Note: the PDK is modified. The flow below ran on ASAP7 with modified .lib files, in which the cells' delays, pin capacitances and power were randomly rescaled. The results are therefore not those of the original ASAP7. The other PDK files (.lef, .gds, wire RC) are unchanged.

===== config.mk =====
export PLATFORM = asap7
export DESIGN_NAME = intersection_ctrl
export DESIGN_NICKNAME = d
export VERILOG_FILES = /design/src/rtl/intersection_ctrl.sv
export SDC_FILE = /design/constraint.sdc
export NUM_CORES = 1
export LEC_CHECK = 0
export BUFFER_PORTS_ARGS = -buffer_cell BUFx2_ASAP7_75t_R
export CAP_MARGIN = 20
export CORE_MARGIN = 2
export CORE_UTILIZATION = 40
export CORNER = TC
export DETAILED_ROUTE_END_ITERATION = 6
export MAX_ROUTING_LAYER = M5
export PLACE_DENSITY_LB_ADDON = 0.08
export SLEW_MARGIN = 20
export SYNTH_ARGS = -nofsm -noshare
export SYNTH_HDL_FRONTEND = slang
export SYNTH_SLANG_ARGS = --single-unit
export TC_NLDM_LIB_FILES = /design/modified/asap7sc7p5t_AO_RVT_TT_nldm_211120.lib /design/modified/asap7sc7p5t_INVBUF_RVT_TT_nldm_220122.lib /design/modified/asap7sc7p5t_OA_RVT_TT_nldm_211120.lib /design/modified/asap7sc7p5t_SIMPLE_RVT_TT_nldm_211120.lib /design/modified/asap7sc7p5t_SEQ_RVT_TT_nldm_220123.lib

===== constraint.sdc =====
# times in ps, capacitances in fF
create_clock -name clk -period 500 [get_ports clk]
set_clock_uncertainty 10 [all_clocks]
set_input_delay 25 -clock clk [delete_from_list [all_inputs] [get_ports clk]]
set_output_delay 25 -clock clk [all_outputs]
set_load 5 [all_outputs]

===== src/rtl/intersection_ctrl.sv =====
// intersection_ctrl: two-approach traffic light sequencer with all-red clearance and latched pedestrian walk.
// Define NIGHT_FLASH_EN to add the flash input and the flashing night mode.
module intersection_ctrl #(
  parameter int GREEN_TICKS  = 60,
  parameter int YELLOW_TICKS = 6,
  parameter int ALLRED_TICKS = 2,
  parameter int WALK_TICKS   = 10
) (
  input  logic       clk,
  input  logic       rst,
  input  logic       veh_b,
  input  logic       ped_req,
`ifdef NIGHT_FLASH_EN
  input  logic       flash,
`endif
  output logic [2:0] leds_a,
  output logic [2:0] leds_b,
  output logic       ped_walk,
  output logic [2:0] phase
);
  localparam int M1 = GREEN_TICKS > YELLOW_TICKS ? GREEN_TICKS : YELLOW_TICKS;
  localparam int M2 = ALLRED_TICKS > WALK_TICKS ? ALLRED_TICKS : WALK_TICKS;
  localparam int CW = $clog2(M1 > M2 ? M1 : M2) + 1;
  typedef enum logic [2:0] {IDLE, A_GRN, A_YEL, RED1, B_GRN, B_YEL, RED2, WALK} state_t;
  state_t state, nxt;
  logic [CW-1:0] cnt;
  logic ped_pending, ret_b, enter_walk;
  logic [2:0] la, lb;
`ifdef NIGHT_FLASH_EN
  logic flash_on;
`endif
  assign phase = state;
  always_comb begin
    nxt = IDLE;
    case (state)
      IDLE:  nxt = A_GRN;
      A_GRN: nxt = (cnt >= CW'(GREEN_TICKS - 1) && (veh_b | ped_pending)) ? A_YEL : A_GRN;
      A_YEL: nxt = cnt == CW'(YELLOW_TICKS - 1) ? RED1 : A_YEL;
      RED1:  nxt = cnt == CW'(ALLRED_TICKS - 1) ? (ped_pending ? WALK : B_GRN) : RED1;
      B_GRN: nxt = cnt == CW'(GREEN_TICKS - 1) ? B_YEL : B_GRN;
      B_YEL: nxt = cnt == CW'(YELLOW_TICKS - 1) ? RED2 : B_YEL;
      RED2:  nxt = cnt == CW'(ALLRED_TICKS - 1) ? (ped_pending ? WALK : A_GRN) : RED2;
      WALK:  nxt = cnt == CW'(WALK_TICKS - 1) ? (ret_b ? B_GRN : A_GRN) : WALK;
      default: nxt = IDLE;
    endcase
    enter_walk = nxt == WALK && state != WALK;
    la = nxt == A_GRN ? 3'b100 : nxt == A_YEL ? 3'b010 : nxt == IDLE ? 3'b000 : 3'b001;
    lb = nxt == B_GRN ? 3'b100 : nxt == B_YEL ? 3'b010 : nxt == IDLE ? 3'b000 : 3'b001;
  end
  always_ff @(posedge clk or negedge rst) begin
    if (!rst) begin
      state       <= IDLE;
      cnt         <= '0;
      ped_pending <= 1'b0;
      ret_b       <= 1'b0;
      leds_a      <= 3'b000;
      leds_b      <= 3'b000;
      ped_walk    <= 1'b0;
`ifdef NIGHT_FLASH_EN
      flash_on    <= 1'b0;
`endif
    end
`ifdef NIGHT_FLASH_EN
    else if (flash) begin
      state    <= IDLE;
      cnt      <= '0;
      flash_on <= 1'b1;
      ped_walk <= 1'b0;
      leds_a   <= flash_on ? leds_a ^ 3'b010 : 3'b010;
      leds_b   <= flash_on ? leds_b ^ 3'b001 : 3'b001;
    end else if (flash_on) begin
      flash_on    <= 1'b0;
      state       <= RED2;
      cnt         <= '0;
      ped_pending <= ped_pending | ped_req;
      leds_a      <= 3'b001;
      leds_b      <= 3'b001;
      ped_walk    <= 1'b0;
    end
`endif
    else begin
      state       <= nxt;
      cnt         <= nxt != state ? '0 : (&cnt ? cnt : cnt + 1'b1);
      ped_pending <= enter_walk ? 1'b0 : ped_pending | ped_req;
      if (enter_walk) ret_b <= state == RED1;
      leds_a      <= la;
      leds_b      <= lb;
      ped_walk    <= nxt == WALK;
    end
  end
endmodule


===== asap7_excerpts/config.mk =====
# From asap7/config.mk (excerpt)
# A value set with ?= is a default, which the design's own settings replace.
export DONT_USE_CELLS          = *x1p*_ASAP7* *xp*_ASAP7*
export DONT_USE_CELLS          += SDF* ICG*
export MIN_ROUTING_LAYER       ?= M2
export MIN_CLK_ROUTING_LAYER   ?= M4
export MAX_ROUTING_LAYER       ?= M7

===== asap7_excerpts/tech.lef =====
# From asap7/lef/asap7_tech_1x_201209.lef (excerpt)
LAYER M1
  TYPE ROUTING ;
  DIRECTION VERTICAL ;
  PITCH 0.036 ;
  WIDTH 0.018 ;
END M1
LAYER M2
  TYPE ROUTING ;
  DIRECTION HORIZONTAL ;
  WIDTH 0.018 ;
  PITCH 0.045 0.036 ;
END M2
LAYER M3
  TYPE ROUTING ;
  DIRECTION VERTICAL ;
  PITCH 0.036 ;
  WIDTH 0.018 ;
END M3
LAYER M4
  TYPE ROUTING ;
  DIRECTION HORIZONTAL ;
  PITCH 0.048 ;
  WIDTH 0.024 ;
END M4
LAYER M5
  TYPE ROUTING ;
  DIRECTION VERTICAL ;
  PITCH 0.048 ;
  WIDTH 0.024 ;
END M5
LAYER M6
  TYPE ROUTING ;
  DIRECTION HORIZONTAL ;
  PITCH 0.064 ;
  WIDTH 0.032 ;
END M6
LAYER M7
  TYPE ROUTING ;
  DIRECTION VERTICAL ;
  PITCH 0.064 ;
  WIDTH 0.032 ;
  TYPE ROUTING ;
  DIRECTION VERTICAL ;
END M7
# From asap7/lef/asap7sc7p5t_28_R_1x_220121a.lef (excerpt)
SITE asap7sc7p5t
  CLASS CORE ;
  SIZE 0.054 BY 0.270 ;
END asap7sc7p5t

===== asap7_excerpts/setRC.tcl =====
# From asap7/setRC.tcl (excerpt)
# Resistance in kohm and capacitance in fF, per um of wire. Final timing uses extracted values instead.
set_layer_rc -layer M2 -resistance 4.62311E-02 -capacitance 1.84542E-01
set_layer_rc -layer M3 -resistance 3.63251E-02 -capacitance 1.53955E-01
set_layer_rc -layer M4 -resistance 2.03083E-02 -capacitance 1.89434E-01
set_layer_rc -layer M5 -resistance 1.93005E-02 -capacitance 1.71593E-01
set_layer_rc -layer M6 -resistance 1.18619E-02 -capacitance 1.76146E-01
set_layer_rc -layer M7 -resistance 1.25311E-02 -capacitance 1.47030E-01
set_wire_rc -signal -resistance 3.23151E-02 -capacitance 1.73323E-01
set_wire_rc -clock -resistance 5.13971E-02 -capacitance 1.44549E-01

===== asap7_excerpts/modified/cells.lib =====
/* modified .lib: these are not the original PDK's values */
/* Excerpt of the modified library that the flow read. Cells: for some kinds of gate, the type with
   the most total area after synthesis of run 1. Some cells of the worst setup path after synthesis
   of run 1 are included. Some of that path's arcs have their delay table, with only the index
   points near the path's slews and loads. Where several tables fit an arc's edges, the slowest sets
   its delay; tables that set no delay on this path are left out. Further tables are examples, with
   their first few index points only. All files have the units and conditions of the first. Other
   cells, attributes and tables are omitted. */
/* /design/modified/asap7sc7p5t_AO_RVT_TT_nldm_211120.lib (modified) */
library (asap7sc7p5t_AO_RVT_TT_nldm_211120) {
  delay_model : table_lookup;
  capacitive_load_unit (1,ff);
  leakage_power_unit : "1pW";
  time_unit : "1ps";
  voltage_unit : "1V";
  nom_voltage : 0.7;
  lu_table_template (delay_template_7x7_x1) {
    variable_1 : input_net_transition;
    variable_2 : total_output_net_capacitance;
  }
  cell (AOI211x1_ASAP7_75t_R) {
    area : 0.17496;
    leakage_power () {
      value : 218.381;
    }
    pin (Y) {
      direction : output;
      function : "(!A1 * !B * !C) + (!A2 * !B * !C)";
      timing () {
        related_pin : "A1";
        timing_sense : negative_unate;
        timing_type : combinational;
        cell_rise (delay_template_7x7_x1) {
          index_1 ("5, 10, 20");
          index_2 ("0.72, 1.44");
          values ( \
            "14.4808, 19.0547", \
            "15.901, 20.4873", \
            "18.2634, 22.9053" \
          );
        }
      }
    }
    pin (A1) {
      direction : input;
      capacitance : 0.6078;
    }
    pin (A2) {
      direction : input;
      capacitance : 0.669743;
    }
    pin (B) {
      direction : input;
      capacitance : 0.651697;
    }
    pin (C) {
      direction : input;
      capacitance : 0.713501;
    }
  }
}
/* /design/modified/asap7sc7p5t_INVBUF_RVT_TT_nldm_220122.lib (modified) */
library (asap7sc7p5t_INVBUF_RVT_TT_nldm_211120) {
  lu_table_template (delay_template_7x7_x1) {
    variable_1 : input_net_transition;
    variable_2 : total_output_net_capacitance;
  }
  power_lut_template (power_template_7x7_x1) {
    variable_1 : input_transition_time;
    variable_2 : total_output_net_capacitance;
  }
  cell (BUFx6f_ASAP7_75t_R) {
    area : 0.1458;
    leakage_power () {
      value : 937.233;
    }
    pin (Y) {
      direction : output;
      function : "A";
      timing () {
        related_pin : "A";
        timing_sense : positive_unate;
        timing_type : combinational;
        cell_rise (delay_template_7x7_x1) {
          index_1 ("10, 20, 40");
          index_2 ("2.88, 5.76");
          values ( \
            "23.6447, 27.1244", \
            "28.4047, 31.8704", \
            "35.5828, 39.1546" \
          );
        }
      }
      internal_power () {
        related_pin : "A";
        rise_power (power_template_7x7_x1) {
          index_1 ("5, 10, 20");
          index_2 ("2.88, 5.76");
          values ( \
            "0.525755, 0.549571", \
            "0.514932, 0.537037", \
            "0.499771, 0.518195" \
          );
        }
      }
    }
    pin (A) {
      direction : input;
      capacitance : 1.01041;
    }
  }
  cell (INVx1_ASAP7_75t_R) {
    area : 0.04374;
    leakage_power () {
      value : 118.688;
    }
    pin (Y) {
      direction : output;
      function : "!A";
      timing () {
        related_pin : "A";
        timing_sense : negative_unate;
        timing_type : combinational;
        cell_rise (delay_template_7x7_x1) {
          index_1 ("20, 40");
          index_2 ("1.44, 2.88");
          values ( \
            "18.0169, 24.9742", \
            "24.4243, 33.3186" \
          );
        }
      }
      internal_power () {
        related_pin : "A";
        rise_power (power_template_7x7_x1) {
          index_1 ("5, 10, 20");
          index_2 ("0.72, 1.44, 2.88");
          values ( \
            "0.149538, 0.153451, 0.156094", \
            "0.142972, 0.146663, 0.147793", \
            "0.140669, 0.143002, 0.147641" \
          );
        }
      }
    }
    pin (A) {
      direction : input;
      capacitance : 0.440149;
    }
  }
}
/* /design/modified/asap7sc7p5t_OA_RVT_TT_nldm_211120.lib (modified) */
library (asap7sc7p5t_OA_RVT_TT_nldm_211120) {
  lu_table_template (delay_template_7x7_x1) {
    variable_1 : input_net_transition;
    variable_2 : total_output_net_capacitance;
  }
  cell (OA21x2_ASAP7_75t_R) {
    area : 0.10206;
    leakage_power () {
      value : 234.725;
    }
    pin (Y) {
      direction : output;
      function : "(A1 * B) + (A2 * B)";
      timing () {
        related_pin : "A1";
        timing_sense : positive_unate;
        timing_type : combinational;
        cell_rise (delay_template_7x7_x1) {
          index_1 ("5, 10, 20");
          index_2 ("1.44, 2.88");
          values ( \
            "18.9314, 22.2414", \
            "20.2964, 23.6042", \
            "23.2675, 26.5251" \
          );
        }
      }
    }
    pin (A1) {
      direction : input;
      capacitance : 0.449294;
    }
    pin (A2) {
      direction : input;
      capacitance : 0.473762;
    }
    pin (B) {
      direction : input;
      capacitance : 0.46385;
    }
  }
}
/* /design/modified/asap7sc7p5t_SIMPLE_RVT_TT_nldm_211120.lib (modified) */
library (asap7sc7p5t_SIMPLE_RVT_TT_nldm_211120) {
  lu_table_template (delay_template_7x7_x1) {
    variable_1 : input_net_transition;
    variable_2 : total_output_net_capacitance;
  }
  cell (AND3x1_ASAP7_75t_R) {
    area : 0.08748;
    leakage_power () {
      value : 176.33;
    }
    pin (Y) {
      direction : output;
      function : "(A * B * C)";
    }
    pin (A) {
      direction : input;
      capacitance : 0.465906;
    }
    pin (B) {
      direction : input;
      capacitance : 0.436882;
    }
    pin (C) {
      direction : input;
      capacitance : 0.436309;
    }
  }
  cell (AND4x1_ASAP7_75t_R) {
    area : 0.10206;
    pin (Y) {
      direction : output;
      function : "(A * B * C * D)";
      timing () {
        related_pin : "A";
        timing_sense : positive_unate;
        timing_type : combinational;
        cell_rise (delay_template_7x7_x1) {
          index_1 ("5, 10");
          index_2 ("0.72, 1.44, 2.88");
          values ( \
            "30.1145, 34.8313, 42.8133", \
            "31.4052, 36.1624, 44.0855" \
          );
        }
      }
    }
    pin (A) {
      direction : input;
      capacitance : 0.46975;
    }
    pin (B) {
      direction : input;
      capacitance : 0.436492;
    }
    pin (C) {
      direction : input;
      capacitance : 0.43395;
    }
    pin (D) {
      direction : input;
      capacitance : 0.448545;
    }
  }
  cell (NAND2x1_ASAP7_75t_R) {
    area : 0.08748;
    leakage_power () {
      value : 124.08;
    }
    pin (Y) {
      direction : output;
      function : "(!A) + (!B)";
      timing () {
        related_pin : "A";
        timing_sense : negative_unate;
        timing_type : combinational;
        cell_rise (delay_template_7x7_x1) {
          index_1 ("5, 10");
          index_2 ("0.72, 1.44");
          values ( \
            "9.75447, 12.5408", \
            "11.3669, 14.2448" \
          );
        }
      }
    }
    pin (A) {
      direction : input;
      capacitance : 0.901067;
    }
    pin (B) {
      direction : input;
      capacitance : 0.901201;
    }
  }
  cell (NOR2x1_ASAP7_75t_R) {
    area : 0.08748;
    leakage_power () {
      value : 117.35;
    }
    pin (Y) {
      direction : output;
      function : "(!A * !B)";
      timing () {
        related_pin : "A";
        timing_sense : negative_unate;
        timing_type : combinational;
        cell_rise (delay_template_7x7_x1) {
          index_1 ("5, 10, 20");
          index_2 ("0.72, 1.44, 2.88");
          values ( \
            "11.7751, 15.3347, 22.3472", \
            "13.6828, 17.2705, 24.3194", \
            "16.7116, 20.7038, 27.7905" \
          );
        }
      }
    }
    pin (A) {
      direction : input;
      capacitance : 0.86117;
    }
    pin (B) {
      direction : input;
      capacitance : 0.874775;
    }
  }
  cell (OR3x1_ASAP7_75t_R) {
    area : 0.08748;
    leakage_power () {
      value : 124.471;
    }
    pin (Y) {
      direction : output;
      function : "(A) + (B) + (C)";
      timing () {
        related_pin : "A";
        timing_sense : positive_unate;
        timing_type : combinational;
        cell_rise (delay_template_7x7_x1) {
          index_1 ("5, 10");
          index_2 ("0.72, 1.44");
          values ( \
            "15.8326, 19.4743", \
            "17.8267, 21.4615" \
          );
        }
      }
    }
    pin (A) {
      direction : input;
      capacitance : 0.609254;
    }
    pin (B) {
      direction : input;
      capacitance : 0.569654;
    }
    pin (C) {
      direction : input;
      capacitance : 0.569948;
    }
  }
  cell (TIEHIx1_ASAP7_75t_R) {
    area : 0.04374;
    leakage_power () {
      value : 1.3854;
    }
    pin (H) {
      direction : output;
      function : "1";
    }
  }
  cell (XNOR2x1_ASAP7_75t_R) {
    area : 0.17496;
    leakage_power () {
      value : 439.138;
    }
    pin (Y) {
      direction : output;
      function : "(A * B) + (!A * !B)";
      timing () {
        related_pin : "B";
        timing_sense : positive_unate;
        timing_type : combinational;
        when : "A";
        cell_rise (delay_template_7x7_x1) {
          index_1 ("10, 20");
          index_2 ("2.88, 5.76, 11.52");
          values ( \
            "27.447, 34.0034, 46.2606", \
            "29.8401, 36.3957, 48.6616" \
          );
        }
      }
    }
    pin (A) {
      direction : input;
      capacitance : 1.09408;
    }
    pin (B) {
      direction : input;
      capacitance : 1.09177;
    }
  }
}
/* /design/modified/asap7sc7p5t_SEQ_RVT_TT_nldm_220123.lib (modified) */
library (asap7sc7p5t_SEQ_RVT_TT_nldm_220123) {
  lu_table_template (delay_template_7x7) {
    variable_1 : input_net_transition;
    variable_2 : total_output_net_capacitance;
  }
  power_lut_template (passive_power_template_7x1) {
    variable_1 : input_transition_time;
  }
  cell (DFFASRHQNx1_ASAP7_75t_R) {
    area : 0.37908;
    leakage_power () {
      value : 692.532;
    }
    pin (QN) {
      direction : output;
      function : "IQN";
      timing () {
        related_pin : "CLK";
        timing_sense : non_unate;
        timing_type : rising_edge;
        cell_fall (delay_template_7x7) {
          index_1 ("5, 10");
          index_2 ("0.72, 1.44");
          values ( \
            "40.8067, 45.3437", \
            "42.1417, 46.6892" \
          );
        }
      }
    }
    pin (CLK) {
      direction : input;
      capacitance : 0.361061;
      internal_power () {
        when : "(!D * !RESETN * !SETN * !QN)";
        rise_power (passive_power_template_7x1) {
          index_1 ("5, 10");
          values ( \
            "0.443243, 0.438419" \
          );
        }
      }
    }
    pin (D) {
      direction : input;
      capacitance : 0.43811;
    }
    pin (RESETN) {
      direction : input;
      capacitance : 0.577036;
    }
    pin (SETN) {
      direction : input;
      capacitance : 0.841971;
    }
    ff (IQN,IQNN) {
      clear : "!SETN";
      clocked_on : "CLK";
      next_state : "!D";
      preset : "!RESETN";
    }
  }
}

# results with the modified .lib
# After elaboration in Yosys (flattened, before gate mapping)
# Index checks and enable logic that the tools add are counted.
# word_totals
latchBits	0
mem_bits_ro	0
n_memories	0
out_inout_bits	10
reg_bits	19
inputBits	4
word_cells	54
mem_bits_rw	0
# classes
order_cmp	1
eq_ne	19
n_addsub	1
n_bitwise	2
div_mod_pow	0
n_shift	0
n_reduce_logical	5
multipliers	0
n_mux	19
# ops
op	n
$mux 3	8
$pmux 3 s8	1
$eq 3x3->1 const B	7
$mux 7	2
$eq 3x2->1 const B	3
$mux 2	4
$add 7x1->7 const B	1
$eq 7x1->1 const B	1
$eq 7x3->1 const B	1
$eq 7x4->1 const B	1
$eq 7x6->1 const B	1
$ge 7x6->1 const B	1
$reduce_and 7->1	1
$eq 3x1->1 const B	2
$logic_not 3->1	2
$mux 1	4
$ne 3x3->1	1
$ne 3x3->1 const B	1
$logic_and 1x1->1	2
$ne 2x2->1 const B	1
$or 1x1->1	2

# Longest topological paths before layout
# Gate-level depths: netlist of run 1.
# depth
word_depth	8
mapped_depth	9
ltp_nobuf	6

# Worst setup path after synthesis of run 1
# OpenSTA, ideal clock, no wires.
# synth_path
kind	register -> register
from	reg cnt[0]
to	reg cnt[2]
arrival_time_ps	319.7
path_buffers	3
synth_period_minus_slack_ps	344.4
setup_time_ps	14.7
slack_ps	155.6
required_ps	475.3
stages_incl_launch_ff	10
cell_sequence	DFFASRHQNx1 > BUFx3 > INVx1 > AND5x2 > OA21x2 > AND4x1 > BUFx6f > XNOR2x1 > OA211x2 > BUFx3
# synth_between
elab_chain_len	6
elab_cells_between_ends	20
classes_between	add/sub: 1; order compare: 1; eq/ne: 6; mux: 10; reduce/logical: 2
# synth_rtl
item	line	text
from (decl)	26	logic [CW-1:0] cnt;
from (signal assigned)	83	cnt <= nxt != state ? '0 : (&cnt ? cnt : cnt + 1'b1);
$ge 7x6->1	37	A_GRN: nxt = (cnt >= CW'(GREEN_TICKS - 1) && (veh_b | ped_pending)) ? A_YEL : A_GRN;
$logic_and 1x1->1	37	
$mux 2	37	
$pmux 3 s8	35	case (state)
$ne 3x3->1	83	
$ne 2x2->1 (no line) or $mux 7 (tied branches)	-	
# Several ways; a longest one is shown, not always the timed one. The select of a mux whose other input is x is not followed.
# A chain may end at the register's enable or synchronous reset.

# Final worst setup path of run 1
# layout_path
from	reg cnt[4]
to	reg cnt[1]
# The elaborated chain is that of the path after synthesis.

# The excerpt's cells in the synthesized netlist of run 1
# synth_cells_by_type
cell_type	n	area_um2
DFFASRHQNx1	19	7.203
BUFx6f	6	0.875
INVx1	20	0.875
AND3x1	9	0.787
NOR2x1	7	0.612
OR3x1	7	0.612
NAND2x1	6	0.525
AND4x1	4	0.408
OA21x2	4	0.408
AOI211x1	1	0.175
XNOR2x1	1	0.175
TIEHIx1	1	0.044
other types (22)	41	4.913
total	126	17.613

# Slew, load and delay along the worst setup path after synthesis of run 1
# OpenSTA, ideal clock, no wires.
# synth_launch
kind	register -> register
launch_clock_arrival_ps	0.0
# synth_path_arcs
cell_type	arc	edges	in_slew_ps	load_fF	arc_delay_ps
DFFASRHQNx1	CLK->QN	rise->fall	0.0	1.10	41.9
BUFx3	A->Y	fall->fall	19.2	6.34	40.8
INVx1	A->Y	fall->rise	27.1	2.18	24.2
AND5x2	C->Y	rise->rise	30.0	1.39	49.2
OA21x2	A1->Y	rise->rise	19.1	0.91	21.8
AND4x1	A->Y	rise->rise	9.0	1.01	33.1
BUFx6f	A->Y	rise->rise	19.6	3.67	29.2
XNOR2x1	B->Y	rise->rise	14.4	3.08	28.9
OA211x2	B->Y	rise->rise	36.4	0.53	28.7
BUFx3	A->Y	rise->rise	9.6	0.44	22.1
# synth_capture
arrival_time_ps	319.7
required_ps	475.3
slack_ps	155.6

# results with the modified .lib
==> results summary, run 1 <==
The final wirelength came out at approximately 320 µm. The most frequent cell after synthesis is INVx1. The buffer type at the clock tree root is BUFx2.

The worst path arrival time is about 400 ps. The starting density of the core is 43.4%. The number of violations reported at the end of detailed-routing iteration 0 is 21. In the routed layout, each cell is associated on average with a via count of approximately 5.8. The worst slew margin relative to its limit came out at about 69%. The count of yosys warnings during synthesis is 1. In the synthesized netlist, the number of instances is around 130. The unique cell type count in the Yosys netlist is 34.

The signed area change from the synthesized netlist to the final layout is 14.6%. Setup violations remaining at the end of the flow were counted as 0. The setup TNS after final layout is 0 ps. The sequential fraction of the synthesis area is approximately 40%. The remaining design rule violation count is 0. The overall track demand over capacity in global routing came out at roughly 4.7%. Setup repair after global routing left no endpoint under its margin. The maximum number of pins on one net before global-route repair is 20.

The half-perimeter wire length of the detailed placement result is around 240 µm. The area of the core came out at just over 40 µm². The die extent in y is about 11 µm.

The clock-pin slew on the worst setup and hold paths is 43 ps. The number of clock buffers inserted by TritonCTS came out at 3. The worst setup path category is register to register.

Derived from the worst setup path, the maximum achievable clock frequency is 2.89 GHz. The ratio of total power to cell area is about 4000 mW/mm². For this design the static power due to leakage is about 31 nW. Across the run, the number of max-cap violations was 0.

The finished layout holds roughly 200 standard cells, fillers aside. The final number of hold-violating endpoints came out at 0. The kind of start point of the critical path is a register. The synthesized area is 17.6 µm². Dividing the final minimum period by the clock period gives 69.2%.

The global-route wire length before repair came out at between 500 and 600 µm. Summed over all layers, the global routing overflow is 0. The placer's final routability congestion estimate came out at around 0.53. The die area came out at about 110 µm². Sorting the synthesized cells by area gives the leading types as DFFASRHQNx1 (41%), BUFx6f (5.0%), INVx1 (5.0%).

The total buffers and inverters traversed by the critical path is 0. The boundary pin count is 14. The count of filler cells inserted in the layout is between 200 and 250.

TritonCTS built the clock tree. The data required time of the worst path is around 550 ps. The mean instance size in the synthesized netlist came out at around 0.14 µm². In this run the worst path has a maximum fanout of 8. The final number of max-transition violations came out at 0. The number of global-route vias before repair is roughly 1100. STA classifies the critical path endpoint as a register.

After synthesis, the share of flip-flops with an asynchronous set or reset is 100%. The post-route minimum period is around 350 ps. The horizontal die dimension is 10.6 µm. The average wire per cell in the routed design came out at ~1.6 µm. The slowest stage of the critical path is the DFFASRHQNx1 cell.

Cells with a size suffix above 1 make up between 20% and 30% of the layout. The run finished with clean final reports. The depth of the CTS H-tree is 1. The number of nets at the end of the flow is 160. In this run the tool buffered the top-level ports with 13 buffer cells. The clock passes through at most 2 buffers. The number of placed instances with taps included came out at ~190. The maximum vdd ir drop came out at approximately 1.2 mV. Sorting the synthesized cells by how often they occur yields INVx1 (20), DFFASRHQNx1 (19), AND3x1 (9).

The critical path goes through AND3x4, AND5x2, OA21x2, AND4x1, XNOR2x1, AND4x1. The total power is around 80 µW. In the synthesized netlist the dominant register cell turns out to be DFFASRHQNx1. The synthesized design contains 19 register bits. The measured slew at the worst slew-check pin is slightly below 100 ps. The number of antenna diodes in the final layout is 0.

Of all cell types, the one taking the most synthesized area is DFFASRHQNx1. In this run the core area contains 23 standard-cell rows. The min-delay analysis places its worst path in the category input pin to async pin. The library cell appearing most often on the critical path is AND4x1.

Grouping stages by cell kind, the critical path spends the most delay in simple AND/OR/NAND/NOR gates. On the worst path, the slowest cell contributes a delay of roughly 74 ps. At the later pin of the worst-skew pair, clock insertion delay measures between 60 and 70 ps.

The total number of vias is about 1200. The post-CTS setup repair buffer count is 0. Clock tree synthesis found a total of 19 sinks.

The fraction of synthesized cell area taken by the top area cell type came out at between 40% and 50%. The length of the first detailed-routing pass in iterations came out at 2. The post-cts resize count came out at 0. The residual antenna-violating net count after detailed routing is 0.

The number of hold buffers added after CTS came out at 4.
-- worst reg2reg max path, stage delays in order, from the launching register on --
cell         delay (ps)
DFFASRHQNx1          74
AND3x4               48
AND5x2               50
OA21x2               23
AND4x1               52
XNOR2x1              39
AND4x1               42
-- power by group --
| part | total, mW | switching (mW) | internal [mW] |
|---|---|---|---|
| Sequential | 0.0486 | 0.00000000000000000214 | 0.0486 |
| Clock | 0.0278 | 0.0126 | 0.0152 |
| Combinational | 0.00243 | 0.00167 | 0.000740 |
-- kinds of logic after synthesis --
family / Yosys count / share of synthesized area (%)
AND/OR/NAND/NOR: 56 / 32.9
buffers and inverters: 32 / 12.5
flip-flops: 19 / 40.9
AO/OA/AOI/OAI: 16 / 11.5
XOR/XNOR: 2 / 1.90
other: 1 / 0.248
-- sequential cells by signal (all words and copies together) (netlist names) --
signal	flops
leds_b	3
leds_a	3
cnt	7
ped_pending	1
ped_walk	1
phase	3
ret_b	1
-- stage by stage --
step,area [µm²],utilization [%],hold WS [ps],setup slack (ps)
after global placement,19.5,48.0,46.8,162
after CTS,20.2,49.8,18.2,154
after floorplan,18.4,-,-1.51,156
final,20.2,49.8,16.5,154
after detailed placement,19.5,48.0,47.0,156
after global routing,20.2,49.8,22.0,142
-- metal layers --
layer	vias up	GRT usage [%]	part of all wire (%)	wire, µm
M1	461	-	-	-
M2	639	8.44	40	127
M3	64	6.82	48	151
M4	10	1.40	9.8	31
M5	0	0.993	1.6	5
M6	0	-	0	0
M7	-	-	0	0
-- cell type report --
cell class | instances | area, µm² | share of cell area, %
inverters | 22 | 0.991 | 4.91
clock buffers | 4 | 0.423 | 2.09
flip-flops and latches | 19 | 7.20 | 35.7
multi-input cells | 74 | 8.16 | 40.4
well taps | 46 | 1.34 | 6.64
tie cells | 19 | 0.831 | 4.12
repair buffers | 17 | 1.24 | 6.14
-- worst paths after layout --
path | slack [ps] | to | depth (start not counted) | start
worst max register to register | 154 | cnt[1] | 6 | cnt[4]
worst max-delay path | 154 | cnt[1] | 6 | cnt[4]
worst min-delay path | 16 | cnt[5] | 3 | rst
max in group asynchronous | 438 | cnt[4] | 3 | rst
worst min register to register | 52 | ped_pending | 2 | ped_pending
min in group clk | 23 | ped_pending | 4 | ped_req
-- cells in the final DEF (no fill, tap or decap), drive strengths merged --
cell type,instances
OA211,2
AND5,2
OA33,1
INV,22
TIEHI,19
AO22,1
AND3,10
NAND2,6
AND2,7
OR3,7
AO21,1
AO221,1
AND4,4
AOI21,1
BUF,21
OA21,4
OR4,6
OAI21,2
OA222,1
OR5,2
OR2,2
XNOR2,2
NOR2,7
DFFASRHQN,19
AOI211,1
NOR3,3
OAI22,1
No activity file was read; power rests on OpenSTA's default activity.
==> run 2: changes to the inputs <==
- ABC_AREA: unset -> 1
- clock period: 500 -> 280 ps (I/O delays scaled with it)
# results with the modified .lib
==> run 2 against run 1 <==
Clock power grew 9.7%. Design area rose by 34%. Sequential share of layout area down 9.0 points. Critical path type unchanged. Critical endpoint is now leds_b[0]. Hold slack got worse by 10 ps. Synthesized cell count rose by 21%. Critical path depth rose by 3. First-iteration DRC count up 38%. Synthesized area up 18%. Maximum frequency is 24% higher. Total power grew to 6.9 times the previous value.
==> results summary, run 2 <==
The depth of the CTS H-tree came out at 1 (unchanged). The horizontal die dimension is 11.2 µm (+5.3%). The final wirelength is 358 µm (+13%). Yosys attributes the largest share of cell area to DFFASRHQNx1 (35%), NAND2x1 (9.3%), OAI21x1 (7.3%). For this run, the leading register cell type out of synthesis is DFFASRHQNx1. The number of violations of the max-capacitance limit was 0 (unchanged). The xor/xnor cell area share of the yosys netlist is 2.32% (+0.42 points).

The placer's final routability congestion estimate was 0.615 (+15%). Setup repair after global routing could not meet its margin everywhere. The post-route minimum period came out at 278 ps (-67.9 ps). The number of violations reported at the end of detailed-routing iteration 0 is 29 (+38%).

The buffer type at the clock tree root is BUFx2. The vias per cell was 5.02 (-14%). The number of clock sinks came to 19 (unchanged). The data required time of the worst path is 316 ps (-230 ps). The amount of wire on M4 after detailed routing is 25 µm (-19%).

The worst register-to-register path begins at phase[0]. The clock insertion delay at the later pin of the skew report is 61 ps (-5 ps). The post-route worst hold slack is 6.32 ps (-10.2 ps). The clock-pin slew on the worst setup and hold paths is 37 ps (-6 ps).

The residual antenna-violating net count after detailed routing is 0 (unchanged). The worst slew margin relative to its limit came out at 70.5% (+1.5 points). The number of placed instances with taps included came out at 252 (+31%). Walking the worst path, the cells encountered are INVx11, OR3x1, INVx1, AOI21x1, INVx2, NOR2x2, NAND2x2, NOR2x2, NOR2x2. The non-filler instance count after layout came out at 267 (+33%). The maximum number of buffers from clock root to sink came to 2 (unchanged). The half-perimeter wire length of the detailed placement result is 310 µm (+28%). The number of standard cells after synthesis is 153 (+21%). The mean instance size in the synthesized netlist came to 0.136 µm² (-3.0%). The number of flip-flops in the largest register came out at 7 (unchanged).

STA classifies the critical path startpoint as a register. The total number of vias was 1340 (+14%). The share of async-settable or async-resettable flops after synthesis came to 100% (unchanged). The die area is 125 µm² (+11%). The number of flip-flops and latches in the synthesized netlist is 19 (unchanged). The final count of negative-setup-slack endpoints came out at 0 (unchanged). The global-route wire length before repair came out at 600 µm (+14%). The final number of hold-violating endpoints came out at 0 (unchanged). The final cycle utilization of the critical path is 99.4% (+30 points).

The signed area change from the synthesized netlist to the final layout is 30.1%. The cell depth of the worst flop-to-flop path came out at 9 (+3). The sum of routed wire segments on M2 is 142 µm (+12%).

The maximum number of pins on one net before global-route repair came out at 20 (unchanged). The library cells used most frequently in the layout, excluding fill and tap cells, are INVx1 (27), BUFx3 (27), NAND2x1 (22). The worst path arrival time was 315 ps (-78 ps). The length of the first detailed-routing pass in iterations was 3 (+1). Signal routing reaches up to M5. The unique cell type count in the Yosys netlist is 29 (-15%).

The ratio of total power to cell area is 20300 mW/mm² (+420%). The most critical setup path has its startpoint at phase[0]. The average wire per cell in the routed design came out at 1.34 µm (-15%).

The setup slack of the most critical reg-to-reg path came out at 2 ps (-152 ps). The M3 wire length is 181 µm (+20%). The number of rows in the core area came out at 26 (+13%). The final number of max-transition violations is 0 (unchanged). The sequential fraction of the synthesis area is 34.7% (-6.2 points). The count of yosys warnings during synthesis is 1 (unchanged).

The cell at the slowest stage of the critical path is DFFASRHQNx1. The adder and majority cell fraction of the synthesized area was 0% (unchanged). The total power came out at 547 µW (+590%).

The remaining design rule violation count was 0 (unchanged). The fraction of synthesized cell area taken by the top area cell type came to 34.7% (-6.2 points). The maximum vdd ir drop is 3.93 mV (+240%). The synthesized-area fraction occupied by and/or/nand/nor cells was 31.3% (-1.6 points).

The maximum single-stage delay on the critical path is 78 ps (+4 ps). The number of clock buffers inserted by TritonCTS is 3 (unchanged). The synthesized area came to 20.7 µm² (+18%).

The worst hold path belongs to the class input pin to register. The library cell appearing most often on the critical path is NOR2x2. The final core utilization came out at 54.0% (+4.2 points). The number of antenna diodes is 0 (unchanged).

Ranked by instance count, the synthesized netlist is headed by INVx1 (29), NAND2x1 (22), DFFASRHQNx1 (19). The synthesized design spends more area on one cell type than any other, namely DFFASRHQNx1. The highest net fanout along the worst path came out at 6 (-2). The area of the core is 50.0 µm² (+23%). The endpoint identified for the worst register-to-register timing path is leds_b[0].

The overall track demand over capacity in global routing came out at 4.76% (+0.041 points). By area, the combinational part of the netlist is dominated by simple AND/OR/NAND/NOR gates. On the critical path the largest part of the delay comes from simple AND/OR/NAND/NOR gates. The boundary pin count came out at 14 (unchanged). The reported leakage power is 41.5 nW (+32%). The measured slew at the worst slew-check pin came to 94.3 ps (-4.68 ps). Ranked by flip-flop count, first place goes to cnt. The total buffers and inverters traversed by the critical path came out at 3 (+3).

The starting density of the core is 41.5% (-1.9 points). The die extent in y came out at 11.2 µm (+5.3%). The maximum operating frequency came out at 3.59 GHz (+24%). The element type at the critical path end is a register.

The run finished with clean final reports. The fraction of final layout cells with drive strength greater than 1 is 37.7% (+8.0 points). The port buffer count is 13 (unchanged). The startpoint identified for the worst hold timing path is veh_b. INVx1 is the most common cell in the netlist. The number of global-route vias before repair came out at 1314 (+15%). The worst setup path is of the register to register kind. Along the worst hold path, the cell count comes to 6. TritonCTS built the clock tree.

The count of filler cells inserted in the layout came out at 292 (+26%). The number of nets at the end of the flow was 220 (+38%). The worst hold path terminates at phase[0]. The aggregate global routing overflow is 0 (unchanged). The area fraction in compound gates after synthesis is 18.2% (+6.7 points).
[run 2: cell count changes after synthesis, moves of 4 or more]
cell / delta
AND4x1: -4
NOR2x2: +4
AND2x2: -6
OR4x1: -6
NOR2x1: +9
NAND3x1: +6
OR3x1: -5
OAI21x1: +11
NAND2x1: +16
BUFx6f: -4
INVx1: +9
AOI211x1: +6
AND3x1: -7
[run 2: final cells by class]
cell class | count | area [µm²] | area share, %
clock buffers | 3 | 0.219 | 0.810
clock inverters | 1 | 0.0437 | 0.162
inverters | 37 | 2.07 | 7.67
multi-input cells | 91 | 11.3 | 42.0
flip-flops and latches | 19 | 7.20 | 26.7
well taps | 52 | 1.52 | 5.62
tie cells | 19 | 0.831 | 3.08
repair buffers | 45 | 3.79 | 14.0
[run 2: worst max path at each step]
stage	endpoint	slack [ps]	cells past startpoint
after floorplan	leds_a[0]	-2	10
after global placement	ped_pending	0.6	10
after detailed placement	ped_pending	-3	10
after CTS	cnt[6]	-6	8
after global routing	leds_b[0]	-9	9
final	leds_b[0]	2	9
[run 2: routing by layer]
layer | up-vias | track usage, %
M1 | 569 | -
M2 | 731 | 8.13
M3 | 31 | 7.52
M4 | 9 | 1.19
M5 | 0 | 0.796
M6 | 0 | -
M7 | - | -
[run 2: cell families after synthesis]
family	Yosys count
and+or+nand+nor	59
buffers and inverters	42
AOI/OAI and AO/OA	29
DFF	19
xor gates and xnor gates	3
other	1
[run 2: through the flow]
step / cell area, µm² / worst slack [ps] / TNS (ps)
5_1_grt: 27.0 / -8.71 / -48.3
3_5_place_dp: 25.3 / -3.26 / -5.21
3_3_place_gp: 25.3 / 0.650 / 0
2_1_floorplan: 21.7 / -1.56 / -1.56
4_1_cts: 26.2 / -6.41 / -34.8
6_report: 27.0 / 1.64 / 0
[run 2: tightest hold or removal path: stages]
cell     delay, ps
BUFx2           20
OAI22x1          9
OAI21x1         14
NAND3x2         12
INVx5           11
NAND2x2         11
[run 2: where the power goes]
part | total (mW) | switching (mW) | internal, mW
logic | 0.330 | 0.184 | 0.146
registers | 0.187 | 0.0208 | 0.166
clock network | 0.0305 | 0.0182 | 0.0123
[run 2: timing repair]
| item | 4_1_cts | 5_1_grt |
|---|---|---|
| endpoints found under the hold margin | 20 | 0 |
| setup buffers | 3 | 5 |
| pin swaps | 6 | 12 |
| hold buffers | 3 | 0 |
| resized for setup | 3 | 7 |
| setup endpoints to repair | 11 | 11 |
==> run 3: changes to the inputs <==
- CELL_PAD_IN_SITES_DETAIL_PLACEMENT: unset -> 0
- CELL_PAD_IN_SITES_GLOBAL_PLACEMENT: unset -> 1
# results with the modified .lib
==> run 3 against run 2 <==
The flow now finishes with violations (negative setup slack). Sequential share of layout area increased by 0.72 points. Non-clock buffer count decreased by 3. Die area unchanged. Maximum frequency decreased by 2.9%. Cell count decreased by 1.1%. Critical path depth unchanged. Global-route usage increased by 0.22 points. Hold slack got worse by 3.0 ps.
==> results summary, run 3 (synthesized netlist as in run 2, its figures left out) <==
The run finished, with violations left. The checks that failed: negative setup slack. The reported leakage power came out at 39.4 nW (-5.0%). The share of power burned in registers is 34.8% (+0.6 points). The worst setup path is captured at a register.

The worst setup slack after placement is -1.14 ps (+2.12 ps). The kind of start point of the critical path is a register. The final design instance area without fill is 26.3 µm² (-2.6%). The final wirelength is 362 µm (+1.1%). Setup repair after global routing could not meet its margin everywhere. Walking the worst path, the cells encountered are INVx11, OR3x1, INVx1, AOI21x1, INVx1, NOR2x1, NAND2x2, NOR2x2, NOR2x2. The number of flip-flops in the largest register came to 7 (unchanged). The number of nets at the end of the flow came out at 217 (-1.4%). The number of antenna diodes is 0 (unchanged). The vias per cell came out at 5.13 (+2.3%).

The placer's final routability congestion estimate came to 0.592 (-3.8%). The count of filler cells inserted in the layout was 296 (+1.4%). The endpoint of the worst hold path is ped_pending. The amount of wire on M4 after detailed routing is 22 µm (-12%). The maximum number of pins on one net before global-route repair is 20 (unchanged). The remaining design rule violation count is 0 (unchanged).

The net switching fraction of the power was 40.4% (-0.35 points). Clock tree synthesis selected as its root buffer the cell BUFx2. The number of violations reported at the end of detailed-routing iteration 0 is 29 (unchanged). The terminus of the critical flop-to-flop path is leds_b[0]. The number of violations of the max-capacitance limit came out at 0 (unchanged). The M3 wire length is 176 µm (-2.8%). The die area is 125 µm² (unchanged). The maximum operating frequency is 3.49 GHz (-2.9%). The final critical-path setup slack is -6.66 ps (-8.29 ps). The setup TNS after final layout came to -31.8 ps (-31.8 ps). The setup slack of the most critical reg-to-reg path came to -7 ps (-8 ps). The number of clock buffers inserted by TritonCTS is 3 (unchanged). The global-route wire length before repair was 629 µm (+4.8%). The worst slew margin relative to its limit is 71.2% (+0.69 points). In this run the worst hold path is classified as input pin to register. The ratio of total power to cell area is 20500 mW/mm² (+1.0%). The half-perimeter wire length of the detailed placement result is 306 µm (-1.5%). By startpoint and endpoint, the worst setup path is classified as register to register.

The cell at the slowest stage of the critical path is DFFASRHQNx1. The area of the core was 50.0 µm² (unchanged). The depth of the CTS H-tree is 1 (unchanged). The number of cells on the worst hold path is 4 (-2). The final number of max-transition violations came out at 0 (unchanged).

The total net switching power is 217 µW (-2.5%). The die extent in y is 11.2 µm (unchanged). Leaving out fill and tap cells, the most frequent cell in the layout is INVx1.

The post-detailed-placement cell area came out at 25.2 µm² (-0.23%). The signed area change from the synthesized netlist to the final layout came out at 26.7%. The share of power burned in combinational logic is 59.3% (-0.9 points). The design internal power is 321 µW (-1.1%). The final cycle utilization of the critical path is 102% (+3.0 points).

The cell depth of the worst flop-to-flop path is 9 (unchanged). Ranked by flip-flop count, first place goes to cnt. The number of rows in the core area came out at 26 (unchanged). The residual antenna-violating net count after detailed routing came out at 0 (unchanged). The post-route minimum period came out at 287 ps (+8.29 ps). The final number of hold-violating endpoints came to 0 (unchanged).

The boundary pin count is 14 (unchanged). The measured slew at the worst slew-check pin came out at 92.1 ps (-2.21 ps). The worst hold path startpoint is ped_req. The clock insertion delay at the later pin of the skew report came out at 62 ps (about the same). The starting density of the core was 41.5% (unchanged). The port buffer count came out at 13 (unchanged).

The number of global-route vias before repair is 1350 (+2.7%). The path length in cells of the critical path came out at 9 (unchanged). The clock-pin slew on the worst setup and hold paths is 39 ps (+2 ps).

The maximum number of buffers from clock root to sink is 2 (unchanged). The average wire per cell in the routed design came out at 1.37 µm (+2.3%). In the layout the commonest cells are INVx1 (29), BUFx3 (25), NAND2x1 (22). The length of the first detailed-routing pass in iterations is 2 (-1). The cell family contributing the most delay on the critical path is simple AND/OR/NAND/NOR gates. The final count of negative-setup-slack endpoints came to 9 (+9).

The total buffers and inverters traversed by the critical path came to 3 (unchanged). The total number of vias is 1355 (+1.1%). The clock power share is 5.9% (+0.3 points). The highest net fanout along the worst path came to 6 (unchanged). The fraction of final layout cells with drive strength greater than 1 came out at 33.5% (-4.2 points). The maximum single-stage delay on the critical path is 80 ps (+2 ps). The worst path arrival time is 324 ps (+9 ps). The number of clock sinks is 19 (unchanged). The overall track demand over capacity in global routing was 4.98% (+0.22 points). TritonCTS built the clock tree. The aggregate global routing overflow came out at 0 (unchanged).

The data required time of the worst path is 318 ps (about the same). The startpoint identified for the worst register-to-register timing path is phase[0]. The maximum vdd ir drop came to 3.53 mV (-10%). The sum of routed wire segments on M2 is 148 µm (+4.2%).

The horizontal die dimension came out at 11.2 µm (unchanged).
run 3: cell type report:
class,instances,area [µm²],share of cell area (%)
inverters,37,2.04,7.76
clock buffers,3,0.219,0.832
clock inverters,1,0.0437,0.166
flip-flops and latches,19,7.20,27.4
multi-input cells,91,10.9,41.6
repair buffers,42,3.50,13.3
tie cells,19,0.831,3.16
well taps,52,1.52,5.77
run 3: worst max path at each step:
stage / slack, ps / endpoint / from
after detailed placement: -1 / ped_pending / phase[2]
after global placement: -1 / ped_pending / phase[2]
after CTS: -6 / leds_b[0] / phase[0]
after global routing: -16 / leds_b[0] / phase[0]
after floorplan: -2 / leds_a[0] / phase[0]
final: -7 / leds_b[0] / phase[0]
run 3: metal layers:
metal | GRT usage [%] | up-vias | part of all wire, %
M4 | 1.06 | 11 | 6.1
M5 | 1.03 | 0 | 3.9
M1 | - | 566 | -
M3 | 7.54 | 41 | 49
M7 | - | - | 0
M6 | - | 0 | 0
M2 | 8.87 | 737 | 41
run 3: stage by stage:
stage / cells / hold slack [ps] / utilization, % / power (mW)
after floorplan: 171 / -12.5 / - / 0.436
after global placement: 252 / 34.4 / 50.4 / 0.494
after detailed placement: 252 / 34.7 / 50.4 / 0.497
after CTS: 260 / 3.71 / 51.7 / 0.532
after global routing: 264 / 1.91 / 52.5 / 0.562
final: 264 / 3.32 / 52.5 / 0.538
run 3: worst min-delay path: stages:
cell,delay [ps]
BUFx2,21
BUFx2,27
NOR2x1,14
NOR2x1,14
run 3: timing repair:
| item | CTS | global route |
|---|---|---|
| setup buffers | 1 | 4 |
| hold buffers | 3 | 0 |
| gates resized for setup | 2 | 2 |
| setup endpoints to repair | 10 | 14 |
| endpoints found under the hold margin | 20 | 0 |
| pin swaps | 2 | 3 |
run 3: power groups by stage:
stage	combinational, mW	clock (mW)	sequential, mW
floorplan	0.254	0	0.182
global placement	0.303	0	0.192
detailed placement	0.305	0	0.192
CTS	0.311	0.0324	0.188
global route	0.337	0.0350	0.189
finish	0.319	0.0316	0.187
